[config.mk]
export PLATFORM = ihp-sg13g2
export DESIGN_NAME = comparator_3bit_flat
export DESIGN_NICKNAME = d
export VERILOG_FILES = /design/src/rtl/comparator_pkg.sv /design/src/rtl/comparator_3bit_if.sv /design/src/rtl/comparator_core.sv /design/src/rtl/comparator_3bit.sv /design/src/flat_wrapper.sv
export SDC_FILE = /design/constraint.sdc
export NUM_CORES = 1
export LEC_CHECK = 0
export BUFFER_PORTS_ARGS = -buffer_cell sg13g2_buf_2
export CAP_MARGIN = 15
export CORE_AREA = 18 18 81 84
export CTS_BUF_LIST = sg13g2_buf_8 sg13g2_buf_16
export CTS_CLUSTER_DIAMETER = 30
export DETAILED_ROUTE_END_ITERATION = 12
export DIE_AREA = 0 0 99 102
export PLACE_DENSITY = 0.38
export SLEW_MARGIN = 30
export SYNTH_ARGS = -nofsm -noshare
export SYNTH_HDL_FRONTEND = slang
export SYNTH_SLANG_ARGS = --single-unit
export TNS_END_PERCENT = 1
[constraint.sdc]
create_clock -name clk -period 2.07 [get_ports clk]
set_input_delay 0.5175 -clock clk [delete_from_list [all_inputs] [get_ports clk]]
set_output_delay 0.5175 -clock clk [all_outputs]
set_load 0.02 [all_outputs]
[src/rtl/comparator_pkg.sv]
// Shared constants and types for the registered magnitude comparator.
// Build option COMPARATOR_SIGNED_EN (see comparator_core) switches operands to two's-complement.
package comparator_pkg;

  localparam int CMP_WIDTH = 3;

  typedef enum logic [1:0] {
    CMP_LT,
    CMP_EQ,
    CMP_GT
  } cmp_result_t;

  // Expands a comparison result into the {greater, equal, less} one-hot flags.
  function automatic logic [2:0] cmp_to_onehot(input cmp_result_t res);
    logic [2:0] flags;
    flags = 3'b000;
    case (res)
      CMP_GT:  flags = 3'b100;
      CMP_EQ:  flags = 3'b010;
      CMP_LT:  flags = 3'b001;
      default: flags = 3'b000;
    endcase
    return flags;
  endfunction

endpackage

[src/rtl/comparator_3bit_if.sv]
// Operand/result bundle between a datapath producer and the comparator.
// master drives operands and observes results; slave is the comparator side.
interface comparator_3bit_if
  import comparator_pkg::*;
#(
  parameter int WIDTH = CMP_WIDTH
);

  logic             in_valid;
  logic [WIDTH-1:0] a;
  logic [WIDTH-1:0] b;
  logic             out_valid;
  logic             a_greater_b;
  logic             a_equal_b;
  logic             a_less_b;
  logic [WIDTH-1:0] diff_mag;

  modport master (
    output in_valid, a, b,
    input  out_valid, a_greater_b, a_equal_b, a_less_b, diff_mag
  );

  modport slave (
    input  in_valid, a, b,
    output out_valid, a_greater_b, a_equal_b, a_less_b, diff_mag
  );

endinterface

[src/rtl/comparator_core.sv]
// Combinational compare and absolute difference of two WIDTH-bit operands.
// Define COMPARATOR_SIGNED_EN for two's-complement ordering with a saturating magnitude.
module comparator_core
  import comparator_pkg::*;
#(
  parameter int WIDTH = CMP_WIDTH
) (
  input  logic [WIDTH-1:0] a_i,
  input  logic [WIDTH-1:0] b_i,
  output cmp_result_t      result_o,
  output logic [WIDTH-1:0] diff_mag_o
);

`ifdef COMPARATOR_SIGNED_EN
  // One extra bit holds any signed difference, so the magnitude never wraps.
  logic signed [WIDTH:0] a_ext;
  logic signed [WIDTH:0] b_ext;
  logic signed [WIDTH:0] diff_ext;
  logic        [WIDTH:0] mag;

  // NOTE: every output of a combinational block gets a default first so no path infers a latch.
  always_comb begin
    result_o   = CMP_EQ;
    diff_mag_o = '0;
    a_ext      = {a_i[WIDTH-1], a_i};
    b_ext      = {b_i[WIDTH-1], b_i};
    diff_ext   = a_ext - b_ext;
    mag        = diff_ext[WIDTH] ? WIDTH'(0) - diff_ext : diff_ext;

    if (a_ext > b_ext) begin
      result_o = CMP_GT;
    end else if (a_ext < b_ext) begin
      result_o = CMP_LT;
    end

    diff_mag_o = mag[WIDTH] ? {WIDTH{1'b1}} : mag[WIDTH-1:0];
  end
`else
  always_comb begin
    result_o   = CMP_EQ;
    diff_mag_o = '0;
    if (a_i > b_i) begin
      result_o   = CMP_GT;
      diff_mag_o = a_i - b_i;
    end else if (a_i < b_i) begin
      result_o   = CMP_LT;
      diff_mag_o = b_i - a_i;
    end
  end
`endif

endmodule

[src/rtl/comparator_3bit.sv]
// Registered magnitude comparator: one-cycle latency, one-hot flags and |a-b|.
// Honours COMPARATOR_SIGNED_EN through comparator_core; port list is the same in both builds.
module comparator_3bit
  import comparator_pkg::*;
#(
  parameter int WIDTH = CMP_WIDTH
) (
  input  logic              clk,
  input  logic              rst_n,
  comparator_3bit_if.slave  bus
);

  cmp_result_t      core_result;
  logic [WIDTH-1:0] core_diff;

  logic             valid_q, valid_d;
  logic [2:0]       flags_q, flags_d;
  logic [WIDTH-1:0] diff_q,  diff_d;

  comparator_core #(
    .WIDTH (WIDTH)
  ) u_core (
    .a_i        (bus.a),
    .b_i        (bus.b),
    .result_o   (core_result),
    .diff_mag_o (core_diff)
  );

  // Results only move on an accepted input, so idle operands never reach the outputs.
  always_comb begin
    valid_d = bus.in_valid;
    flags_d = flags_q;
    diff_d  = diff_q;
    if (bus.in_valid) begin
      flags_d = cmp_to_onehot(core_result);
      diff_d  = core_diff;
    end
  end

  // NOTE: state registers use non-blocking assignments so every flop samples pre-edge values.
  always_ff @(posedge clk or negedge rst_n) begin
    if (!rst_n) begin
      valid_q <= 1'b0;
      flags_q <= 3'b000;
      diff_q  <= '0;
    end else begin
      valid_q <= valid_d;
      flags_q <= flags_d;
      diff_q  <= diff_d;
    end
  end

  assign bus.out_valid   = valid_q;
  assign bus.a_greater_b = flags_q[2];
  assign bus.a_equal_b   = flags_q[1];
  assign bus.a_less_b    = flags_q[0];
  assign bus.diff_mag    = diff_q;

endmodule

[src/flat_wrapper.sv]
// flat-port wrapper written by rule: the top's interface ports become plain ports
module comparator_3bit_flat import comparator_pkg::*;
#(
  parameter int WIDTH = CMP_WIDTH
)
  (clk, rst_n, bus_in_valid, bus_a, bus_b, bus_out_valid, bus_a_greater_b, bus_a_equal_b, bus_a_less_b, bus_diff_mag);
  comparator_3bit_if #(.WIDTH(WIDTH)) bus_i ();
  input  logic clk;
  input  logic rst_n;
  input wire logic [$bits(bus_i.in_valid)-1:0] bus_in_valid;
  input wire logic [$bits(bus_i.a)-1:0] bus_a;
  input wire logic [$bits(bus_i.b)-1:0] bus_b;
  output wire logic [$bits(bus_i.out_valid)-1:0] bus_out_valid;
  output wire logic [$bits(bus_i.a_greater_b)-1:0] bus_a_greater_b;
  output wire logic [$bits(bus_i.a_equal_b)-1:0] bus_a_equal_b;
  output wire logic [$bits(bus_i.a_less_b)-1:0] bus_a_less_b;
  output wire logic [$bits(bus_i.diff_mag)-1:0] bus_diff_mag;
  assign bus_i.in_valid = bus_in_valid;
  assign bus_i.a = bus_a;
  assign bus_i.b = bus_b;
  assign bus_out_valid = bus_i.out_valid;
  assign bus_a_greater_b = bus_i.a_greater_b;
  assign bus_a_equal_b = bus_i.a_equal_b;
  assign bus_a_less_b = bus_i.a_less_b;
  assign bus_diff_mag = bus_i.diff_mag;
  comparator_3bit #(.WIDTH(WIDTH)) u_core (.clk(clk), .rst_n(rst_n), .bus(bus_i));
endmodule
# == After elaboration in Yosys (flattened, before gate mapping) ==
# Index checks and enable logic that the tools add are counted.
# word_totals
regBits,7
latchBits,0
ram_bits,0
romBits,0
input_bits,9
out_inout_bits,7
wordCells,15
n_memories,0
# op_classes
addsub,2
mul,0
div_mod_pow,0
n_lt_le_gt_ge,2
eq_ne,2
n_shift,0
mux,5
bitwise_logic,0
reduce_logical,1
# ops
op,count
3-bit case mux with 3 select lines,1
3-bit two-way mux,2
3-bit subtractor,2
3-bit > comparator,1
3-bit < comparator,1
"2-bit by 1-bit == test with 1-bit output, second input constant",1
"2-bit == test, second input constant",1
2-bit zero test,1
2-bit two-way mux,1
1-bit two-way mux,1

# == Depth between registers and ports, before layout ==
# depth
depth_word,5
ltp_mapped,5
ltp_nobuf,5

# == Cells and area by module ==
# From an unflattened synthesis, not the netlist that was laid out.
# unflattened
cells_unflattened,46
area_unflattened_um2,798.3
# modules_own_cells
module,instances,cells_per_inst,area_each_um2
comparator_3bit,1,17,500.8
comparator_core,1,29,297.5

# == Worst setup path before layout ==
# No wires, ideal clock.
# synth_path
path_type,input to register
startpoint,in bus_b[0]
endpoint,"reg u_core.diff_q[1], in the netlist u_core.bus.diff_mag[1]"
setup_time_ns,0.128
t_arrival_ns,1.038
t_required_ns,1.942
slack_ns,0.904
stages,5
n_path_buf,0
path_cell_list,nor2b_2 > xnor2_1 > o21ai_1 > nor4_1 > a22oi_1
# synth_between
elab_chain_len,3
word_cells_on_any_way,6
cone_classes,add/sub: 2; order compare: 2; mux: 2
# synth_rtl
item,line,rtl
start: declaration,flat_wrapper.sv:12,input wire logic [$bits(bus_i.b)-1:0] bus_b;
3-bit subtractor / 3-bit < comparator (equally long branches),"comparator_core.sv:47, comparator_core.sv:45",
3-bit two-way mux,comparator_core.sv:45,end else if (a_i < b_i) begin
3-bit two-way mux (*),comparator_core.sv:42,if (a_i > b_i) begin
end signal: assignment,comparator_3bit.sv:49,diff_q <= diff_d;
end: declaration,comparator_3bit.sv:18,"logic [WIDTH-1:0] diff_q, diff_d;"
# Mark *: on every way between the ends. The rest lies on a longest branch, timed or not.
# A chain may end at the register's enable or synchronous reset.

# == Worst setup path after layout ==
# Same ends and word-level chain as after synthesis.

==> run_summary.xml <==
<?xml version="1.0" encoding="UTF-8"?>
<metrics>
  <group name="clock_network">
    <metric name="clockRootBuffer" unit="">buf_8</metric>
    <metric name="cts.path.max_buffers" unit="">2</metric>
    <metric name="clkSlewWorstSetupHoldPaths" unit="ns">0.02</metric>
    <metric name="cts_tree" unit="">built</metric>
    <metric name="worstSkewPairLatency" unit="ns">0.12</metric>
    <metric name="cts_max_level" unit="">1</metric>
    <metric name="post-cts-setup-buffer-count" unit="">0</metric>
    <metric name="cts-buffers-inserted" unit="">3</metric>
    <metric name="post_cts.resized_instances" unit="">0</metric>
    <metric name="cts.sink_count" unit="">7</metric>
    <metric name="holdBufCountCts" unit="">0</metric>
  </group>
  <group name="worst_setup_path">
    <metric name="worst-endpoint-arrival" unit="ns">1.21</metric>
    <metric name="worst_r2r_path_depth" unit="">2</metric>
    <metric name="critical_path_buf_inv_count" unit="">1</metric>
    <metric name="cp_top_family" unit="">simple AND/OR/NAND/NOR gates</metric>
    <metric name="crit_path_end_kind" unit="">register</metric>
    <metric name="critical_path.cell_chain" unit="">buf_2 -&gt; nor2b_2 -&gt; xnor2_1 -&gt; o21ai_1 -&gt; nor4_1 -&gt; a22oi_1</metric>
    <metric name="critPathSlowestCell" unit="">nor4_1</metric>
    <metric name="crit_cells" unit="">6</metric>
    <metric name="cp_data_required_time" unit="ns">2.07</metric>
    <metric name="worst_r2r_startpoint" unit="">u_core.bus.diff_mag[1]</metric>
    <metric name="ff2ff_setup_slack" unit="ns">1.65</metric>
    <metric name="timing.critical_path.fanout_max" unit="">6</metric>
    <metric name="setup.worst_path.end" unit="">u_core.bus.diff_mag[1]</metric>
    <metric name="slowest_delay" unit="ns">0.18</metric>
    <metric name="setup.worst_path.class" unit="">in -&gt; reg</metric>
    <metric name="startpoint_of_the_worst_setup_timing_path" unit="">bus_b[0]</metric>
    <metric name="r2r-end" unit="">u_core.bus.diff_mag[1]</metric>
    <metric name="cp-start-kind" unit="">input port</metric>
  </group>
  <group name="placement">
    <metric name="place_inst" unit="">71</metric>
    <metric name="place.port_buffers" unit="">15</metric>
    <metric name="gp_routability_congestion" unit="">0.4904</metric>
    <metric name="pre_cts_slack" unit="ns">0.7347</metric>
    <metric name="dp_hpwl" unit="um">1407</metric>
  </group>
  <group name="drt">
    <metric name="detailedRoute.firstIterationViolations" unit="">47</metric>
    <metric name="drt_wl_total" unit="um">1716</metric>
    <metric name="via_per_inst" unit="">5.667</metric>
    <metric name="routedWlPerCell" unit="um">22.88</metric>
    <metric name="drt-pass1-iter-count" unit="">4</metric>
    <metric name="vias" unit="">425</metric>
    <metric name="ant_nets" unit="">0</metric>
    <metric name="remaining_drc_errors" unit="">0</metric>
  </group>
  <group name="die">
    <metric name="number_of_tap_cells_added_at_floorplan" unit="">0</metric>
    <metric name="num_io_pins" unit="">16</metric>
    <metric name="start_util" unit="%">19.37</metric>
    <metric name="floorplan.core_area" unit="sq um">4010</metric>
    <metric name="dieHeight" unit="um">102</metric>
    <metric name="fp.dieArea" unit="sq um">10100</metric>
    <metric name="rows" unit="">17</metric>
    <metric name="die_x" unit="um">99</metric>
  </group>
  <group name="final_layout">
    <metric name="nFillCells" unit="">295</metric>
    <metric name="fin_nets" unit="">85</metric>
    <metric name="final_core_utilization" unit="%">24.84</metric>
    <metric name="area_growth_syn_to_layout" unit="%">28.27</metric>
    <metric name="post_route_cells_drive_above_1_share" unit="%">28.00</metric>
    <metric name="layoutNonFillerInstCount" unit="">75</metric>
    <metric name="antennaDiodeCount" unit="">0</metric>
  </group>
  <group name="power_and_ir_drop">
    <metric name="pwr_density_cell" unit="nW/um^2">411.9</metric>
    <metric name="p_leak" unit="nW">191.2</metric>
    <metric name="vdd_ir_drop_max" unit="mV">0.2644</metric>
  </group>
  <group name="yosys">
    <metric name="synth_most_common_cell" unit="">dfrbpq_1</metric>
    <metric name="synthDominantAreaCellType" unit="">dfrbpq_1</metric>
    <metric name="synth_area_per_cell" unit="sq um">14.12</metric>
    <metric name="synth_area_leaders" unit="">dfrbpq_1 (44%), o21ai_1 (7.0%), nand2_1 (5.6%)</metric>
    <metric name="ys.flop_type" unit="">dfrbpq_1</metric>
    <metric name="syn-num-nets" unit="">64</metric>
    <metric name="yosys.area_share.simple" unit="%">27.57</metric>
    <metric name="ys_ff_latch" unit="">7</metric>
    <metric name="synth.yosys.warnings" unit="">1</metric>
    <metric name="synth.cells.most_frequent" unit="">dfrbpq_1 (7), inv_1 (6), nand2_1 (6), nor2_1 (6), o21ai_1 (6)</metric>
    <metric name="synth.top_cell.area_share" unit="%">44.16</metric>
    <metric name="seq_area_frac_synth" unit="%">44.16</metric>
    <metric name="synth_cell_type_count" unit="">21</metric>
    <metric name="netlist_area" unit="sq um">776.6</metric>
    <metric name="synth-compound-area-share" unit="%">17.98</metric>
    <metric name="synth_comb_area_leader" unit="">simple AND/OR/NAND/NOR gates</metric>
    <metric name="post_synthesis_mux_area_share" unit="%">2.337</metric>
    <metric name="synth-xor-area-share" unit="%">3.739</metric>
    <metric name="postSynthCellCount" unit="">55</metric>
  </group>
  <group name="sta">
    <metric name="final.setup_skew" unit="ns">0</metric>
    <metric name="setup_viol_count_final" unit="">0</metric>
    <metric name="max_transition_viols_final" unit="">0</metric>
    <metric name="finalSetupTns" unit="ns">0</metric>
    <metric name="maxSlewHeadroom" unit="%">93.77</metric>
    <metric name="post-route-worst-setup-slack" unit="ns">0.8527</metric>
    <metric name="hold_violations" unit="">0</metric>
    <metric name="clock.fmax" unit="MHz">821.5</metric>
    <metric name="fanout_violations" unit="">0</metric>
    <metric name="final_period_minus_worst_setup_slack" unit="ns">1.217</metric>
    <metric name="period_share" unit="%">58.81</metric>
    <metric name="rsz_0062_raised_after_global_routing" unit="">false</metric>
    <metric name="max_slew.worst_pin.slew" unit="ns">0.1563</metric>
  </group>
  <group name="grt">
    <metric name="largest_net_degree_at_the_start_of_global_routing" unit="">9</metric>
    <metric name="first_pass_grt_wire_length" unit="um">2750</metric>
    <metric name="grt_util_all_layers" unit="%">2.639</metric>
    <metric name="grt_antenna_before_repair" unit="">0</metric>
    <metric name="overflow" unit="">0</metric>
    <metric name="first_global_vias" unit="">448</metric>
  </group>
  <group name="min_path">
    <metric name="min_path_type" unit="">reg -&gt; reg</metric>
    <metric name="min_from" unit="">u_core.flags_q[2]</metric>
  </group>
  <group name="run_status">
    <metric name="outcome" unit="">finished clean</metric>
  </group>
  <group name="run">
    <metric name="maxCapViolations" unit="">0</metric>
  </group>
</metrics>
[power by group]
part	internal, W	total [W]	switching (W)
clock	0.000108	0.000148	0.0000402
combinational	0.0000252	0.0000598	0.0000346
sequential	0.000198	0.000202	0.00000429
[layout by cell type (no fill, tap or decap), types with 3 or more instances in the layout]
cell type / n
nand2b_1: 3
buf_2: 15
a21oi_1: 4
o21ai_1: 6
inv_1: 7
dfrbpq_1: 7
nand2_1: 6
buf_8: 3
nor2_1: 6
[metal layers]
metal	vias to the layer above	GRT usage [%]	routed length, um
Metal1	231	-	-
Metal2	190	6.723	847
Metal3	4	4.088	862
Metal4	0	0	7
Metal5	-	0	0
[worst min path at each step]
stage                                   to  slack, ns  cells past startpoint
floorplan                u_core.flags_q[1]       0.32                      2
global placement         u_core.flags_q[1]       0.28                      2
detailed placement       u_core.flags_q[1]       0.28                      2
CTS                      u_core.flags_q[2]       0.29                      2
global route        u_core.bus.diff_mag[0]       0.32                      2
finish                   u_core.flags_q[2]       0.29                      2
[flip-flops by register name, summed over array words and instances (netlist names)]
signal                count
u_core.bus.diff_mag       3
u_core.bus.out_valid      1
u_core.flags_q            3
[through the flow]
step           cell area, sq um   power, W  hold WS (ns)
6_report                  996.1  0.0004103        0.2856
5_1_grt                   996.1  0.0004280        0.3162
4_1_cts                   996.1  0.0004148        0.2914
3_5_place_dp              919.9  0.0002641        0.2763
3_3_place_gp              919.9  0.0002645        0.2823
2_1_floorplan             776.6  0.0002357        0.3210
[cell type report]
type                    instances  area (sq um)  share of cell area, %
multi-input cells              42         401.0                  40.25
clock inverters                 1         5.443                 0.5464
repair buffers                 16         143.3                  14.39
inverters                       6         32.66                  3.279
flip-flops and latches          7         342.9                  34.43
clock buffers                   3         70.76                  7.104
[logic make-up (layout without fill, tap and decap cells)]
group           count (synthesis)  after routing
mux                             1              1
buf+inv                         6             26
xor+xnor                        2              2
simple gates                   25             25
flops                           7              7
compound gates                 14             14
[worst reg2reg max path: stages (launching register included)]
cell and delay (ns):
dfrbpq_1 0.18, inv_1 0.04, a22oi_1 0.07
No activity file was read; power rests on OpenSTA's default activity.
